[src/rtl/id_ex_stage_pkg.sv]
`default_nettype none
// ============================================================================
//  Module      : id_ex_stage_pkg
//  Description : Shared constants for the ID/EX pipeline stage: the packing
//                of the 10-bit control word, the bubble encoding and the
//                ALUOp encodings.
//  Revision    : 1.0  initial release
// ============================================================================
package id_ex_stage_pkg;

    // Control word packing:
    // {RegWrite,MemtoReg,MemRead,MemWrite,Branch,ALUSrc,RegDst,ALUOp[1:0],Valid}
    localparam int CTRL_W        = 10;
    localparam int CTRL_REGWRITE = 9;
    localparam int CTRL_MEMTOREG = 8;
    localparam int CTRL_MEMREAD  = 7;
    localparam int CTRL_MEMWRITE = 6;
    localparam int CTRL_BRANCH   = 5;
    localparam int CTRL_ALUSRC   = 4;
    localparam int CTRL_REGDST   = 3;
    localparam int CTRL_ALUOP_HI = 2;
    localparam int CTRL_ALUOP_LO = 1;
    localparam int CTRL_VALID    = 0;

    // An all-zero control word is a bubble: no writes, no memory access, not valid.
    localparam logic [CTRL_W-1:0] CTRL_BUBBLE = '0;

    // ALUOp encodings carried through to the EX-stage ALU control.
    localparam logic [1:0] ALUOP_ADD   = 2'b00;
    localparam logic [1:0] ALUOP_SUB   = 2'b01;
    localparam logic [1:0] ALUOP_FUNCT = 2'b10;
    localparam logic [1:0] ALUOP_IMM   = 2'b11;

    typedef logic [CTRL_W-1:0] ctrl_t;

endpackage
`default_nettype wire

[src/rtl/id_ex_stage_hazard_detect.sv]
`default_nettype none
// ============================================================================
//  Module      : hazard_detect
//  Description : Combinational load-use hazard detection. Flags when the load
//                sitting in EX writes a register the ID instruction reads, and
//                derives the PC / IF-ID write enables. A flush overrides the
//                stall so a branch redirect is never blocked; during reset the
//                enables are forced high.
//  Revision    : 1.0  initial release
// ============================================================================
module hazard_detect #(
    parameter int REG_ADDR_W = 5
) (
    input  logic                  reset,
    input  logic                  ex_mem_read,
    input  logic                  ex_valid,
    input  logic [REG_ADDR_W-1:0] ex_rt,
    input  logic [REG_ADDR_W-1:0] id_rs,
    input  logic [REG_ADDR_W-1:0] id_rt,
    input  logic                  flush,
    input  logic                  hold,
    output logic                  load_use,
    output logic                  pc_write,
    output logic                  if_id_write
);

    logic w_stall;

    // Load in EX targeting a non-zero register that the ID instruction reads.
    always_comb begin
        load_use    = ex_mem_read && ex_valid && (ex_rt != '0) &&
                      ((ex_rt == id_rs) || (ex_rt == id_rt));
        w_stall     = load_use && !flush && !hold;
        pc_write    = reset || !w_stall;
        if_id_write = reset || !w_stall;
    end

endmodule
`default_nettype wire

[src/rtl/id_ex_stage.sv]
`default_nettype none
// ============================================================================
//  Module      : id_ex_stage
//  Description : ID/EX pipeline register with integrated load-use hazard
//                detection. Inserts one bubble per load-use pair, squashes
//                the ID instruction on Flush and freezes entirely on Hold.
//                Optional feature macro: ID_EX_PERF_CNT_EN adds saturating
//                stall/flush performance counters and their ports.
//  Revision    : 1.0  initial release
// ============================================================================
module id_ex_stage
    import id_ex_stage_pkg::*;
#(
    parameter int DATA_W     = 32,
    parameter int REG_ADDR_W = 5
`ifdef ID_EX_PERF_CNT_EN
    ,
    parameter int CNT_W      = 32
`endif
) (
    input  logic                  clk,
    input  logic                  reset,
    input  logic [REG_ADDR_W-1:0] IF_ID_Rs,
    input  logic [REG_ADDR_W-1:0] IF_ID_Rt,
    input  logic [REG_ADDR_W-1:0] IF_ID_Rd,
    input  logic [DATA_W-1:0]     ID_ReadData1,
    input  logic [DATA_W-1:0]     ID_ReadData2,
    input  logic [DATA_W-1:0]     ID_Imm,
    input  logic [DATA_W-1:0]     ID_PC4,
    input  logic [CTRL_W-1:0]     ID_Ctrl,
    input  logic                  Flush,
    input  logic                  Hold,
    output logic                  PCWrite,
    output logic                  IF_ID_Write,
    output logic [REG_ADDR_W-1:0] ID_EX_Rs,
    output logic [REG_ADDR_W-1:0] ID_EX_Rt,
    output logic [REG_ADDR_W-1:0] ID_EX_Rd,
    output logic [DATA_W-1:0]     ID_EX_ReadData1,
    output logic [DATA_W-1:0]     ID_EX_ReadData2,
    output logic [DATA_W-1:0]     ID_EX_Imm,
    output logic [DATA_W-1:0]     ID_EX_PC4,
    output logic [CTRL_W-1:0]     ID_EX_Ctrl
`ifdef ID_EX_PERF_CNT_EN
    ,
    output logic [CNT_W-1:0]      stall_count,
    output logic [CNT_W-1:0]      flush_count
`endif
);

    logic w_load_use;

    hazard_detect #(
        .REG_ADDR_W (REG_ADDR_W)
    ) u_hazard_detect (
        .reset       (reset),
        .ex_mem_read (ID_EX_Ctrl[CTRL_MEMREAD]),
        .ex_valid    (ID_EX_Ctrl[CTRL_VALID]),
        .ex_rt       (ID_EX_Rt),
        .id_rs       (IF_ID_Rs),
        .id_rt       (IF_ID_Rt),
        .flush       (Flush),
        .hold        (Hold),
        .load_use    (w_load_use),
        .pc_write    (PCWrite),
        .if_id_write (IF_ID_Write)
    );

    // Pipeline register: reset > Hold > Flush > load-use bubble > normal load.
    // A load-use bubble also clears the specifiers so it cannot match in forwarding.
    always_ff @(posedge clk) begin
        if (reset) begin
            ID_EX_Rs        <= '0;
            ID_EX_Rt        <= '0;
            ID_EX_Rd        <= '0;
            ID_EX_ReadData1 <= '0;
            ID_EX_ReadData2 <= '0;
            ID_EX_Imm       <= '0;
            ID_EX_PC4       <= '0;
            ID_EX_Ctrl      <= CTRL_BUBBLE;
        end else if (!Hold) begin
            ID_EX_ReadData1 <= ID_ReadData1;
            ID_EX_ReadData2 <= ID_ReadData2;
            ID_EX_Imm       <= ID_Imm;
            ID_EX_PC4       <= ID_PC4;
            if (Flush) begin
                ID_EX_Rs   <= IF_ID_Rs;
                ID_EX_Rt   <= IF_ID_Rt;
                ID_EX_Rd   <= IF_ID_Rd;
                ID_EX_Ctrl <= CTRL_BUBBLE;
            end else if (w_load_use) begin
                ID_EX_Rs   <= '0;
                ID_EX_Rt   <= '0;
                ID_EX_Rd   <= '0;
                ID_EX_Ctrl <= CTRL_BUBBLE;
            end else begin
                ID_EX_Rs   <= IF_ID_Rs;
                ID_EX_Rt   <= IF_ID_Rt;
                ID_EX_Rd   <= IF_ID_Rd;
                ID_EX_Ctrl <= ID_Ctrl;
            end
        end
    end

`ifdef ID_EX_PERF_CNT_EN
    localparam logic [CNT_W-1:0] CNT_ONE = {{(CNT_W-1){1'b0}}, 1'b1};

    // Saturating event counters; frozen on Hold, a flush takes precedence over a stall.
    always_ff @(posedge clk) begin
        if (reset) begin
            stall_count <= '0;
            flush_count <= '0;
        end else if (!Hold) begin
            if (Flush) begin
                if (!(&flush_count)) begin
                    flush_count <= flush_count + CNT_ONE;
                end
            end else if (w_load_use) begin
                if (!(&stall_count)) begin
                    stall_count <= stall_count + CNT_ONE;
                end
            end
        end
    end
`endif

endmodule
`default_nettype wire

[config.mk]
export PLATFORM = ihp-sg13g2
export DESIGN_NAME = id_ex_stage
export DESIGN_NICKNAME = d
export VERILOG_FILES = /design/src/rtl/id_ex_stage_pkg.sv /design/src/rtl/id_ex_stage_hazard_detect.sv /design/src/rtl/id_ex_stage.sv
export SDC_FILE = /design/constraint.sdc
export NUM_CORES = 1
export LEC_CHECK = 0
export ABC_AREA = 0
export BUFFER_PORTS_ARGS = -buffer_cell sg13g2_buf_2
export CAP_MARGIN = 20
export CORE_MARGIN = 20
export CORE_UTILIZATION = 25
export CTS_CLUSTER_DIAMETER = 120
export CTS_CLUSTER_SIZE = 5
export DETAILED_ROUTE_END_ITERATION = 7
export SYNTH_ARGS = -nofsm -noshare
export SYNTH_HDL_FRONTEND = slang
export SYNTH_SLANG_ARGS = --single-unit
export TNS_END_PERCENT = 20
[constraint.sdc]
create_clock -name clk -period 2.6 [get_ports clk]
set_input_delay 0.13 -clock clk [delete_from_list [all_inputs] [get_ports clk]]
set_output_delay 0.13 -clock clk [all_outputs]
set_load 0.005 [all_outputs]
[ihp-sg13g2_excerpts/config.mk]
# Some lines of ihp-sg13g2/config.mk
# The design's config.mk overrides what is set with ?=.
export DONT_USE_CELLS += \
sg13g2_lgcp_1 \
sg13g2_sighold \
sg13g2_slgcp_1 \
sg13g2_dfrbp_2
export IO_PLACER_V ?= Metal2
export IO_PLACER_H ?= Metal3
export MIN_ROUTING_LAYER    ?= Metal2
export MAX_ROUTING_LAYER    ?= Metal5
[ihp-sg13g2_excerpts/tech.lef]
# Some lines of ihp-sg13g2/lef/sg13g2_tech.lef
LAYER Metal1
  TYPE ROUTING ;
  DIRECTION HORIZONTAL ;
  PITCH 0.42 ;
  WIDTH 0.16 ;
END Metal1
LAYER Metal2
  TYPE ROUTING ;
  DIRECTION VERTICAL ;
  PITCH 0.48 ;
  WIDTH 0.20 ;
END Metal2
LAYER Metal3
  TYPE ROUTING ;
  DIRECTION HORIZONTAL ;
  PITCH 0.42 ;
  WIDTH 0.20 ;
END Metal3
LAYER Metal4
  TYPE ROUTING ;
  DIRECTION VERTICAL ;
  PITCH 0.48 ;
  WIDTH 0.20 ;
END Metal4
LAYER Metal5
  TYPE ROUTING ;
  DIRECTION HORIZONTAL ;
  PITCH 0.42 ;
  WIDTH 0.20 ;
END Metal5
# Some lines of ihp-sg13g2/lef/sg13g2_stdcell.lef
SITE CoreSite
  CLASS CORE ;
  SIZE 0.48 BY 3.78 ;
END CoreSite
[ihp-sg13g2_excerpts/setRC.tcl]
# Some lines of ihp-sg13g2/setRC.tcl
# kohm/um and pF/um, for estimates until the routed wires are extracted.
set_layer_rc -layer Metal2 -resistance 2.53519E-03 -capacitance 1.69121E-04
set_layer_rc -layer Metal3 -resistance 1.54329E-03 -capacitance 1.82832E-04
set_layer_rc -layer Metal4 -resistance 6.31424E-04 -capacitance 1.66454E-04
set_layer_rc -layer Metal5 -resistance 6.84051E-04 -capacitance 8.57431E-05
set_wire_rc -signal -resistance 2.07259E-03 -capacitance 1.73072E-04
set_wire_rc -clock -resistance 2.48603E-03 -capacitance 1.44812E-04
[ihp-sg13g2_excerpts/cells.lib]
/* An excerpt, not the whole library; the values are those that the flow read. Cells: for some kinds
   of gate, the type with the most total area after synthesis of the first run. It also covers part
   of the worst setup path after layout of the first run. Some of that path's arcs have their delay
   table, with only the index points near the path's slews and loads. Where several tables fit an
   arc's edges, the slowest sets its delay; tables that set no delay on this path are left out.
   Everything else is left out. */
/* ihp-sg13g2/lib/sg13g2_stdcell_typ_1p20V_25C.lib */
library (sg13g2_stdcell_typ_1p20V_25C) {
  delay_model : table_lookup;
  capacitive_load_unit (1,pf);
  leakage_power_unit : "1pW";
  time_unit : "1ns";
  voltage_unit : "1V";
  input_threshold_pct_fall : 50;
  input_threshold_pct_rise : 50;
  nom_temperature : 25;
  nom_voltage : 1.2;
  output_threshold_pct_fall : 50;
  output_threshold_pct_rise : 50;
  slew_lower_threshold_pct_fall : 20;
  slew_lower_threshold_pct_rise : 20;
  slew_upper_threshold_pct_fall : 80;
  slew_upper_threshold_pct_rise : 80;
  operating_conditions (sg13g2_stdcell_typ_1p20V_25C) {
    process : 1;
    temperature : 25;
    voltage : 1.2;
  }
  lu_table_template (TIMING_DELAY_7x7ds1) {
    variable_1 : input_net_transition;
    variable_2 : total_output_net_capacitance;
  }
  cell (sg13g2_a21oi_1) {
    area : 9.072;
    cell_leakage_power : 114.477;
    pin (Y) {
      direction : "output";
      function : "!((A1*A2)+B1)";
    }
    pin (A1) {
      direction : "input";
      capacitance : 0.00301392;
      rise_capacitance : 0.00298592;
      fall_capacitance : 0.00304192;
    }
    pin (A2) {
      direction : "input";
      capacitance : 0.00304949;
      rise_capacitance : 0.00309582;
      fall_capacitance : 0.00300316;
    }
    pin (B1) {
      direction : "input";
      capacitance : 0.00287829;
      rise_capacitance : 0.0029488;
      fall_capacitance : 0.00280779;
    }
  }
  cell (sg13g2_a22oi_1) {
    area : 10.8486;
    pin (Y) {
      direction : "output";
      function : "!((A1*A2)+(B1*B2))";
      timing () {
        related_pin : "A1";
        timing_sense : negative_unate;
        timing_type : combinational;
        when : "(A2 * B1)";
        cell_fall (TIMING_DELAY_7x7ds1) {
          index_1 ("0.0186, 0.0966, 0.174");
          index_2 ("0.0234, 0.039, 0.0648, 0.108");
          values ( \
            "0.13967, 0.203851, 0.309468, 0.486088", \
            "0.181709, 0.246306, 0.351995, 0.528418", \
            "0.219119, 0.286968, 0.394017, 0.570446" \
          );
        }
      }
    }
    pin (A1) {
      direction : "input";
      capacitance : 0.00310361;
      rise_capacitance : 0.00308057;
      fall_capacitance : 0.00312665;
    }
    pin (A2) {
      direction : "input";
      capacitance : 0.00309569;
      rise_capacitance : 0.00314706;
      fall_capacitance : 0.00304433;
    }
    pin (B1) {
      direction : "input";
      capacitance : 0.00303787;
      rise_capacitance : 0.00317505;
      fall_capacitance : 0.0029007;
    }
    pin (B2) {
      direction : "input";
      capacitance : 0.00301539;
      rise_capacitance : 0.00307879;
      fall_capacitance : 0.002952;
    }
  }
  cell (sg13g2_dfrbpq_1) {
    area : 48.9888;
    cell_leakage_power : 510.516;
    pin (Q) {
      direction : "output";
      function : "IQ";
      timing () {
        related_pin : "CLK";
        timing_sense : non_unate;
        timing_type : rising_edge;
        cell_fall (TIMING_DELAY_7x7ds1) {
          index_1 ("0.0186, 0.0966");
          index_2 ("0.001, 0.0234, 0.039, 0.0648");
          values ( \
            "0.154285, 0.209118, 0.243731, 0.300859", \
            "0.191894, 0.246853, 0.281603, 0.338701" \
          );
        }
      }
    }
    pin (CLK) {
      direction : "input";
      capacitance : 0.00276968;
      rise_capacitance : 0.00296935;
      fall_capacitance : 0.00253673;
    }
    pin (D) {
      direction : "input";
      capacitance : 0.00141962;
      rise_capacitance : 0.00140953;
      fall_capacitance : 0.00142972;
    }
    pin (RESET_B) {
      direction : "input";
      capacitance : 0.00508666;
      rise_capacitance : 0.00509659;
      fall_capacitance : 0.00507838;
    }
    ff (IQ,IQN) {
      clear : "RESET_B'";
      clocked_on : "CLK";
      next_state : "D";
    }
  }
  cell (sg13g2_nand2_1) {
    area : 7.2576;
    pin (Y) {
      direction : "output";
      function : "!(A*B)";
      timing () {
        related_pin : "A";
        timing_sense : negative_unate;
        timing_type : combinational;
        cell_fall (TIMING_DELAY_7x7ds1) {
          index_1 ("0.0966, 0.174, 0.3294");
          index_2 ("0.001, 0.0234, 0.039");
          values ( \
            "0.0529312, 0.165599, 0.230177", \
            "0.0657727, 0.201198, 0.27019", \
            "0.083334, 0.257155, 0.338092" \
          );
        }
      }
    }
    pin (A) {
      direction : "input";
      capacitance : 0.00288593;
      rise_capacitance : 0.00292764;
      fall_capacitance : 0.00284422;
    }
    pin (B) {
      direction : "input";
      capacitance : 0.00297812;
      rise_capacitance : 0.00309603;
      fall_capacitance : 0.0028602;
    }
  }
  cell (sg13g2_nand2b_1) {
    area : 9.072;
    cell_leakage_power : 128.618;
    pin (Y) {
      direction : "output";
      function : "!(!A_N*B)";
    }
    pin (A_N) {
      direction : "input";
      capacitance : 0.00224218;
      rise_capacitance : 0.0022721;
      fall_capacitance : 0.00221226;
    }
    pin (B) {
      direction : "input";
      capacitance : 0.00302537;
      rise_capacitance : 0.00314371;
      fall_capacitance : 0.00290704;
    }
  }
  cell (sg13g2_nor3_1) {
    area : 9.072;
    pin (Y) {
      direction : "output";
      function : "!(A+B+C)";
      timing () {
        related_pin : "B";
        timing_sense : negative_unate;
        timing_type : combinational;
        cell_rise (TIMING_DELAY_7x7ds1) {
          index_1 ("0.0186, 0.0966");
          index_2 ("0.001, 0.0234");
          values ( \
            "0.0713288, 0.270165", \
            "0.0964829, 0.298894" \
          );
        }
      }
    }
    pin (A) {
      direction : "input";
      capacitance : 0.00301098;
      rise_capacitance : 0.00297013;
      fall_capacitance : 0.00305182;
    }
    pin (B) {
      direction : "input";
      capacitance : 0.00302226;
      rise_capacitance : 0.00301265;
      fall_capacitance : 0.00303188;
    }
    pin (C) {
      direction : "input";
      capacitance : 0.00289876;
      rise_capacitance : 0.00297618;
      fall_capacitance : 0.00282134;
    }
  }
  cell (sg13g2_xor2_1) {
    area : 14.5152;
    pin (X) {
      direction : "output";
      function : "(A^B)";
      timing () {
        related_pin : "A";
        timing_sense : positive_unate;
        timing_type : combinational;
        when : "!B";
        cell_fall (TIMING_DELAY_7x7ds1) {
          index_1 ("0.0966, 0.174");
          index_2 ("0.001, 0.0234, 0.039");
          values ( \
            "0.116582, 0.179129, 0.214719", \
            "0.136023, 0.200303, 0.236138" \
          );
        }
      }
    }
    pin (A) {
      direction : "input";
      capacitance : 0.00574527;
      rise_capacitance : 0.00581365;
      fall_capacitance : 0.00567688;
    }
    pin (B) {
      direction : "input";
      capacitance : 0.00513561;
      rise_capacitance : 0.00521677;
      fall_capacitance : 0.00505445;
    }
  }
}
-- The excerpt's cells in the synthesized netlist of the first run
- cells by type (cell type ; count ; area (µm²)):
    dfrbpq_1 ; 153 ; 7495.3
    a21oi_1 ; 141 ; 1279.2
    nand2b_1 ; 128 ; 1161.2
    nand2_1 ; 145 ; 1052.4
    xor2_1 ; 10 ; 145.2
    nor3_1 ; 2 ; 18.1
    a22oi_1 ; 1 ; 10.8
    types not in the excerpt (14) ; 130 ; 1261.0
    all cells ; 710 ; 12423.2

-- Worst setup path after layout of the first run, arc by arc
Loads are pin plus wire capacitance. Wire resistance can move a delay away from a plain table lookup.
- path type: reg-to-output
- clock arrival at the launching flip-flop: 0.3692 ns
- arc by arc (cell type ; timing arc ; edges ; input wire delay (ns) ; input transition (ns) ; fanout ; load (pF) ; cell delay (ns)):
    dfrbpq_1 ; CLK -> Q ; rise -> fall ; 0.0000 ; 0.0266 ; 5 ; 0.0306 ; 0.2285
    xor2_1 ; A -> X ; fall -> fall ; 0.0006 ; 0.0993 ; 1 ; 0.0044 ; 0.1267
    nor3_1 ; B -> Y ; fall -> rise ; 0.0000 ; 0.0574 ; 1 ; 0.0044 ; 0.1139
    a22oi_1 ; A1 -> Y ; rise -> fall ; 0.0000 ; 0.0962 ; 8 ; 0.0452 ; 0.2710
    buf_1 ; A -> X ; fall -> fall ; 0.0002 ; 0.2735 ; 8 ; 0.0400 ; 0.2204
    nor2_1 ; A -> Y ; fall -> rise ; 0.0001 ; 0.1305 ; 3 ; 0.0137 ; 0.1531
    nand2_1 ; A -> Y ; rise -> fall ; 0.0002 ; 0.1366 ; 2 ; 0.0067 ; 0.0912
    buf_2 ; A -> X ; fall -> fall ; 0.0001 ; 0.0674 ; 1 ; 0.0099 ; 0.0958
- arrival: 1.6714 ns
- required time: 2.4700 ns
- slack: 0.7986 ns

==> results.md, run 1 <==
- Ys Warns: 1
- Metal3 wire length: about 18 mm
- Tap Cells: 0
- Vias per inst: around 5
- Fin Setup TNS: 0 ns
- CTS HTree Levels: 5
- Kind of start point of the critical path: flop
- DRC: 0
- Die Area: slightly below 70000 um2
- Syn_area_per_cell: 17.50 um2
- IO Count: 312
- Main combinational cell family by area after synthesis: simple AND/OR/NAND/NOR gates
- PwrDens: 327.1 nW/um2
- LEAKAGE: between 1500 and 2000 nW
- 1st-iter DRT viols: between 200 and 300
- Clk root buf: buf_8
- Synth area leaders: dfrbpq_1 (60%), a21oi_1 (10%), nand2b_1 (9.3%), nand2_1 (8.5%), buf_1 (2.9%)
- Cell taking the most area after synthesis: dfrbpq_1
- Diode count: 0
- Post-synthesis compound-gate area fraction: 12.21%
- Total track usage: between 7 and 8%
- Clock transition at path regs: around 0.03 ns
- Syn Std Cell Area: 12420 um2
- Initial core utilization: between 20% and 30%
- RSZ-0062 raised after global routing: no
- Clock Skew: about 0.0096 ns
- Inserted Clock Buffers: 49
- Worst IR drop on VDD: around 3 mV
- Post-route ant nets: 0
- Die X: about 260 um
- Syn Inst Count: roughly 700
- Clock sinks: 153
- Clk buf depth: 3
- Vias in the first global route: 7350
- Share of cells above drive strength 1: about a quarter
- CP max FO: 8
- Setup crit end kind: primary output
- Rel. slew slack: a little over four fifths
- Initial antenna violation count: 0
- CP Class: flop to primary output
- Vias after detailed routing: 6968
- Metal2 WL: 19.68 mm
- Design Power: roughly 6.6 mW
- Xor-xnor portion of the synthesized cell area: under 10%
- # port buffers: 311
- Core footprint: around 49000 um2
- Commonest cells after routing, fill and taps aside: buf_2 (311), dfrbpq_1 (153), tiehi (153)
- # fillers: around 2900
- Max-fanout violation count: 1
- Tcrit/Tclk final: between 60 and 70%
- Area Overhead vs Synth: 63.27%
- Footprint of the multi-input gates: approximately 4400 um2
- Mux contribution to synthesized area: 0%
- GR Overflow Total: 0
- Post-DR wirelength/cell: 27.27 um
- HPWL after DPL: between 20 and 30 mm
- Register Area: between 7000 and 8000 um2
- Die height: ~260 um
- Synth top area share: slightly above 60%
- Simple-gate area share of the yosys netlist: between 20% and 30%
- Final nets: 1545
- Detail Route Metal4 WL: roughly 390 um
- Placer congestion estimate: between 0.6 and 0.7
- Endpoints failing setup: 0
- WP data required: between 2 and 2.5 ns
- Fin. Hold Viols: 0
- Worst-margin pin slew: about 0.4 ns
- Post-CTS Setup Inserts: 0
- Largest net degree at the start of global routing: 17
- Hold Path Class: input pin to flop
- First-pass GRT wire length: 55.14 mm
- Seq/Total Area, Yosys: roughly 60%
- TritonCTS clock tree: built
- Synth cell types: 21
- Commonest non-fill, non-tap cell in the layout: buf_2
- Max-cap violations: 0
- Status: complete, but fails checks
- Failing checks: max-fanout violations
- Pins Over Slew Limit: 0
- Crit path time final: roughly 1.8 ns
- Fmax achieved: between 0.5 and 0.6 GHz
- Pre-antenna DRT Iters: 4
- Flops & latches, synth: roughly 150
- Critical Path AT: around 1.7 ns
- Latest clock arrival within the worst-skew pair: roughly 0.38 ns
- Cell row count: slightly below 60
- Final wirelength: 37.99 mm
-- layout make-up --
type | count | share of cell area (%)
clock buffers | 49 | 7.416
clock inverters | 7 | 0.1879
multi-input cells | 496 | 21.60
flip-flops and latches | 153 | 36.95
tie cells | 153 | 5.475
repair buffers | 535 | 28.37
-- metal layers --
layer   share of wire (%)  track usage (%)
Metal4                1.0                0
Metal5                  0                0
Metal2                 52            16.86
Metal3                 47            11.92
-- worst max-delay path: stages (launching register included) --
cell and delay, ns:
dfrbpq_1 0.23, xor2_1 0.13, nor3_1 0.11, a22oi_1 0.27
buf_1 0.22, nor2_1 0.15, nand2_1 0.09, buf_2 0.10
-- logic make-up (layout without fill, tap and decap cells) --
| group | after synthesis | after routing |
|---|---|---|
| xor+xnor | 10 | 10 |
| simple gates | 319 | 319 |
| flops | 153 | 153 |
| compound gates | 167 | 167 |
| other cells | 1 | 153 |
| buf+inv | 60 | 591 |
-- worst paths after layout --
kind,start,to,cells past startpoint,slack (ns)
worst min register to register,ID_EX_Ctrl[1],ID_EX_Ctrl[1],2,0.30
worst max-delay path,ID_EX_Rt[0],PCWrite,7,0.80
worst min-delay path,IF_ID_Rt[0],ID_EX_Rt[0],4,0.03
worst max register to register,ID_EX_Rt[0],ID_EX_Ctrl[2],6,1.18
-- sequential cells by signal, summed over array words and instances, names as in the netlist --
register / flops
ID_EX_Ctrl: 10
ID_EX_ReadData1: 32
ID_EX_Imm: 32
ID_EX_ReadData2: 32
ID_EX_Rs: 5
ID_EX_Rd: 5
ID_EX_PC4: 32
ID_EX_Rt: 5
-- report_power, final --
group	internal (mW)	switching, mW
Clock	1.83	0.848
Combinational	0.333	0.248
Sequential	3.33	0.0463
-- timing repair --
| action | 4_1_cts | 5_1_grt |
|---|---|---|
| resized for setup | 0 | 0 |
| hold buffers | 144 | 0 |
| endpoints found under the hold margin | 142 | 0 |
-- Yosys cell counts --
| cell type | number |
|---|---|
| a21oi_1 | 141 |
| a22oi_1 | 1 |
| buf_1 | 50 |
| buf_16 | 1 |
| buf_2 | 5 |
| buf_4 | 1 |
| buf_8 | 3 |
| dfrbpq_1 | 153 |
| nand2_1 | 145 |
| nand2b_1 | 128 |
| nand3b_1 | 22 |
| nor2_1 | 5 |
| nor2b_1 | 13 |
| nor2b_2 | 1 |
| nor3_1 | 2 |
| nor3_2 | 1 |
| nor4_1 | 1 |
| o21ai_1 | 25 |
| or3_2 | 1 |
| tiehi | 1 |
| xor2_1 | 10 |
-- stage by stage --
| step | setup WS, ns | std cells | hold slack, ns | utilization (%) | area (um2) |
|---|---|---|---|---|---|
| after floorplan | 1.568 | 862 | 0.2351 | - | 13530 |
| after detailed placement | 1.147 | 1193 | 0.2844 | 33.57 | 16390 |
| after global placement | 1.206 | 1193 | 0.2823 | 33.57 | 16390 |
| final | 0.7986 | 1393 | 0.03286 | 41.54 | 20280 |
| after CTS | 0.7725 | 1393 | 0.009206 | 41.54 | 20280 |
| after global routing | 0.6471 | 1393 | 0.001554 | 41.54 | 20280 |
Power figures use the tool's default switching activity.
==> run 2, diff against run 1 <==
==> constraint.sdc (replaced) <==
create_clock -name clk -period 1.5 [get_ports clk]
set_input_delay 0.075 -clock clk [delete_from_list [all_inputs] [get_ports clk]]
set_output_delay 0.075 -clock clk [all_outputs]
set_load 0.005 [all_outputs]
==> results.md, run 2 (synthesis results as in run 1) <==
- Initial core utilization: roughly a quarter
- Final wirelength: between 30 and 40 mm
- Worst setup margin: roughly 0.14 ns
- HPWL after DPL: ~28 mm
- RSZ-0062 raised after global routing: no
- Die height: between 200 and 300 um
- Placed insts: roughly 1200
- Share of cells above drive strength 1: between 20 and 30%
- Worst-margin pin slew: approximately 0.21 ns
- GR Util Metal3: 11.73%
- TritonCTS clock tree: built
- Crit path max-delay family: simple AND/OR/NAND/NOR gates
- Latest clock arrival within the worst-skew pair: 0.38 ns
- Crit path time final: ~1.4 ns
- Placed Instance Area: between 15000 and 20000 um2
- Critical Path AT: roughly 1.3 ns
- 1st-iter DRT viols: between 300 and 400
- Footprint of the multi-input gates: 4407 um2
- Diode count: 0
- Hold Crit Start: reset
- Clock sinks: approximately 150
- Initial antenna violation count: 0
- CP max FO: 8
- Die X: around 260 um
- Metal2 Usage GRT: roughly 17%
- # fillers: ~2900
- Fin Setup TNS: 0 ns
- Vias in the first global route: around 7300
- Max-cap violations: 0
- Core footprint: around 49000 um2
- Commonest non-fill, non-tap cell in the layout: buf_2
- Tcrit/Tclk final: 90.46%
- Placer congestion estimate: around 0.61
- PwrDens: ~560 nW/um2
- Post-DR wirelength/cell: ~27 um
- LEAKAGE: approximately 1900 nW
- WP buf/inv: 2
- Vias after detailed routing: roughly 7000
- Critical-path cell list: xor2_1 > nor3_1 > a22oi_1 > buf_4 > nor2_2 > nand2_2 > buf_2
- Metal4 usage: less than 1%
- Post-route ant nets: 0
- Final instance area: approximately 21000 um2
- Status: complete, but fails checks
- Max-fanout violation count: 1
- CP Launch Point: ID_EX_Rt[0]
- Crit-path max cell delay: 0.20 ns
- Setup crit end kind: primary output
- Fmax achieved: around 0.74 GHz
- Die Area: just under 70000 um2
- Clk buf depth: 3
- Worst path slowest cell: dfrbpq_2
- WP data required: roughly 1.4 ns
- CP Class: flop to primary output
- Vias per inst: ~5
- Clock transition at path regs: approximately 0.03 ns
- Reg-to-reg startpoint: ID_EX_Rt[0]
- Hold Path Class: input pin to flop
- Total track usage: approximately 7%
- Cell row count: 58
- Fin. Hold Viols: 0
- Failing checks: max-fanout violations
- CTS HTree Levels: 5
- DP Worst Slack: ~0.22 ns
- Clk root buf: buf_8
- Clock Skew: approximately 0.021 ns
- Register Area: about 7500 um2
- Largest net degree at the start of global routing: 17
- First-pass GRT wire length: around 55 mm
- Kind of start point of the critical path: flop
- Final cell count without fillers: between 1000 and 1500
- Worst IR drop on VDD: 8.877 mV
- Endpoints failing setup: 0
- # port buffers: around 310
- Commonest cells after routing, fill and taps aside: buf_2 (322), dlygate4sd3_1 (155), tiehi (153)
- Pins Over Slew Limit: 0
- Final nets: roughly 1600
- Tap Cells: 0
- GR Overflow Total: 0
- Pre-antenna DRT Iters: 4
- IO Count: about 310
- Inserted Clock Buffers: just under 50
- Area Overhead vs Synth: 66.35%
- Rel. slew slack: 91.46%
- DRC: 0
- GRT busiest layer: Metal2
## run 2: where the power goes
group | total, mW | switching [mW] | internal [mW]
combinational | 1.04 | 0.436 | 0.605
sequential | 5.85 | 0.0776 | 5.77
clock | 4.62 | 1.44 | 3.18
## run 2: metrics by stage
stage	utilization, %	hold slack [ns]	power [mW]
2_1_floorplan	-	0.1801	6.209
5_1_grt	42.32	0.03740	11.93
3_3_place_gp	33.85	0.2475	6.639
3_5_place_dp	33.85	0.2531	6.651
6_report	42.32	0.05685	11.51
4_1_cts	42.20	0.03433	11.61
## run 2: metal layers
layer	vias to the layer above	routed length, um
Metal5	-	0
Metal4	0	637
Metal3	88	17660
Metal2	3220	19550
Metal1	3696	-
## run 2: repair_timing
action,4_1_cts,5_1_grt
hold endpoints to repair,153,0
pin swaps,0,3
gates resized for setup,2,9
setup buffers,0,3
hold buffers,155,0
endpoints found under the setup margin,2,2
## run 2: worst paths after layout
check	slack, ns	endpoint	cells past startpoint
setup / recovery	0.14	PCWrite	7
hold / removal	0.06	ID_EX_ReadData2[13]	3
setup reg to reg	0.27	ID_EX_Ctrl[5]	7
hold reg to reg	0.29	ID_EX_Ctrl[4]	2
## run 2: area by class of cell
type,count,area share (%)
Clock buffer,49,7.278
Timing Repair Buffer,560,29.53
Tie cell,153,5.373
Multi-Input combinational cell,496,21.33
Sequential cell,153,36.31
Clock inverter,7,0.1844
## run 2: tightest hold or removal path, delay by kind of cell
kind / cells / cell delay, ns
AOI/OAI and AO/OA: 1 / 0.03
buffers and inverters: 2 / 0.28
==> run 3, diff against run 2 <==
==> constraint.sdc (replaced) <==
create_clock -name clk -period 1.5 [get_ports clk]
set_input_delay 0.075 -clock clk [delete_from_list [all_inputs] [get_ports clk]]
set_output_delay 0.075 -clock clk [all_outputs]
set_load 0.01 [all_outputs]
==> results.md, run 3 (synthesis results as in run 1) <==
- Post-route ant nets: 0
- Max-fanout violation count: 1
- Commonest non-fill, non-tap cell in the layout: buf_2
- RSZ-0062 raised after global routing: no
- Clock Skew: 0.02831 ns
- 1st-iter DRT viols: around 230
- First-pass GRT wire length: 55.46 mm
- Status: complete, but fails checks
- Max-cap violations: 0
- Latest clock arrival within the worst-skew pair: 0.38 ns
- Fmax achieved: roughly 0.71 GHz
- Clk root buf: buf_8
- PwrDens: approximately 560 nW/um2
- Initial antenna violation count: 0
- Rel. slew slack: roughly 92%
- Endpoints failing setup: 0
- Critical Path AT: between 1 and 1.5 ns
- Vias in the first global route: 7488
- WP data required: around 1.4 ns
- CP max FO: 8
- IO Count: between 300 and 400
- Total track usage: between 7 and 8%
- Largest net degree at the start of global routing: 17
- Clock transition at path regs: approximately 0.03 ns
- Die X: 262.9 um
- Fin Setup TNS: 0 ns
- Vias after detailed routing: 6979
- Commonest cells after routing, fill and taps aside: buf_2 (317), dlygate4sd3_1 (156), tiehi (153)
- Tcrit/Tclk final: approximately 94%
- Vias per inst: 4.918
- Die Area: between 60000 and 70000 um2
- Clock sinks: around 150
- Footprint of the multi-input gates: between 4000 and 5000 um2
- Initial core utilization: 25.44%
- Inserted Clock Buffers: 49
- Worst-margin pin slew: approximately 0.21 ns
- Worst IR drop on VDD: 29.85 mV
- Register Area: around 7500 um2
- # port buffers: about 310
- Detail Route Metal4 WL: around 470 um
- Clk buf depth: 3
- # fillers: just under 3000
- TritonCTS clock tree: built
- CTS HTree Levels: 5
- Final nets: about 1600
- Metal2 WL: slightly below 20 mm
- Final wirelength: roughly 38 mm
- Hold Path Class: input pin to flop
- Share of cells above drive strength 1: a little over a quarter
- Worst setup margin: slightly above 0.08 ns
- Crit path time final: about 1.4 ns
- Pins Over Slew Limit: 0
- Placer congestion estimate: ~0.6
- Failing checks: max-fanout violations
- Metal3 wire length: 17.97 mm
- Die height: about 260 um
- HPWL after DPL: around 28 mm
- Diode count: 0
- DRC: 0
- DP Worst Slack: roughly 0.21 ns
- LEAKAGE: around 1900 nW
- Post-DR wirelength/cell: 26.66 um
- Fin. Hold Viols: 0
- Setup crit end kind: primary output
- Final Util: between 40 and 50%
- Cell row count: between 50 and 60
- Tap Cells: 0
- CP Class: flop to primary output
- Kind of start point of the critical path: flop
- Area Overhead vs Synth: 66.26%
- GR Overflow Total: 0
- Pre-antenna DRT Iters: 4
- Core footprint: around 49000 um2
[run 3: changes by cell type in the layout (fill, tap and decap cells not counted), sizes merged]
cell         previous run  this run
dlygate4sd3           155       156
[run 3: final timing paths]
path,start,to,slack (ns),cells past startpoint
max,ID_EX_Rt[3],IF_ID_Write,0.08,7
min reg2reg,ID_EX_Ctrl[9],ID_EX_Ctrl[9],0.29,2
max reg2reg,ID_EX_Rt[3],ID_EX_Ctrl[0],0.27,7
min,Hold,ID_EX_Imm[5],0.11,4
[run 3: area by class of cell]
| type | count | area share [%] |
|---|---|---|
| sequential | 153 | 36.30 |
| timing repair buffer | 561 | 29.61 |
| multi-input combinational | 496 | 21.25 |
| clock buffer | 49 | 7.282 |
| tie | 153 | 5.376 |
| clock inverter | 7 | 0.1845 |
[run 3: power by group]
group	internal, mW	switching, mW	total [mW]
logic	0.607	0.473	1.08
clock network	3.18	1.45	4.63
registers	5.77	0.0778	5.84
[run 3: layer usage]
| metal | up-vias | track usage [%] | share of wire, % |
|---|---|---|---|
| Metal1 | 3702 | - | - |
| Metal2 | 3204 | 16.87 | 51 |
| Metal3 | 73 | 12.06 | 48 |
| Metal4 | 0 | 0 | 1.2 |
| Metal5 | - | 0 | 0 |
[run 3: what timing repair did]
action                     CTS  global route
cloned                       0             0
setup buffers                1             0
hold endpoints to repair   153             2
hold buffers               155             1
pin swaps                    1             0
setup endpoints to repair    2             2
resized for setup            2             3
[run 3: through the flow]
step / power, mW / hold slack [ns] / area, um2 / std cells
final: 11.55 / 0.1057 / 20660 / 1419
after global routing: 11.99 / 0.05248 / 20660 / 1419
after CTS: 11.66 / 0.04927 / 20630 / 1418
after detailed placement: 6.690 / 0.2522 / 16540 / 1206
after global placement: 6.677 / 0.2481 / 16540 / 1206
after floorplan: 6.247 / 0.1801 / 13530 / 862
[run 3: critical path, cell delays in order (launching register included)]
cell,delay [ns]
dfrbpq_1,0.22
xor2_1,0.13
nor3_1,0.13
a22oi_1,0.11
buf_4,0.12
nor2_2,0.09
nand2_1,0.08
buf_2,0.10
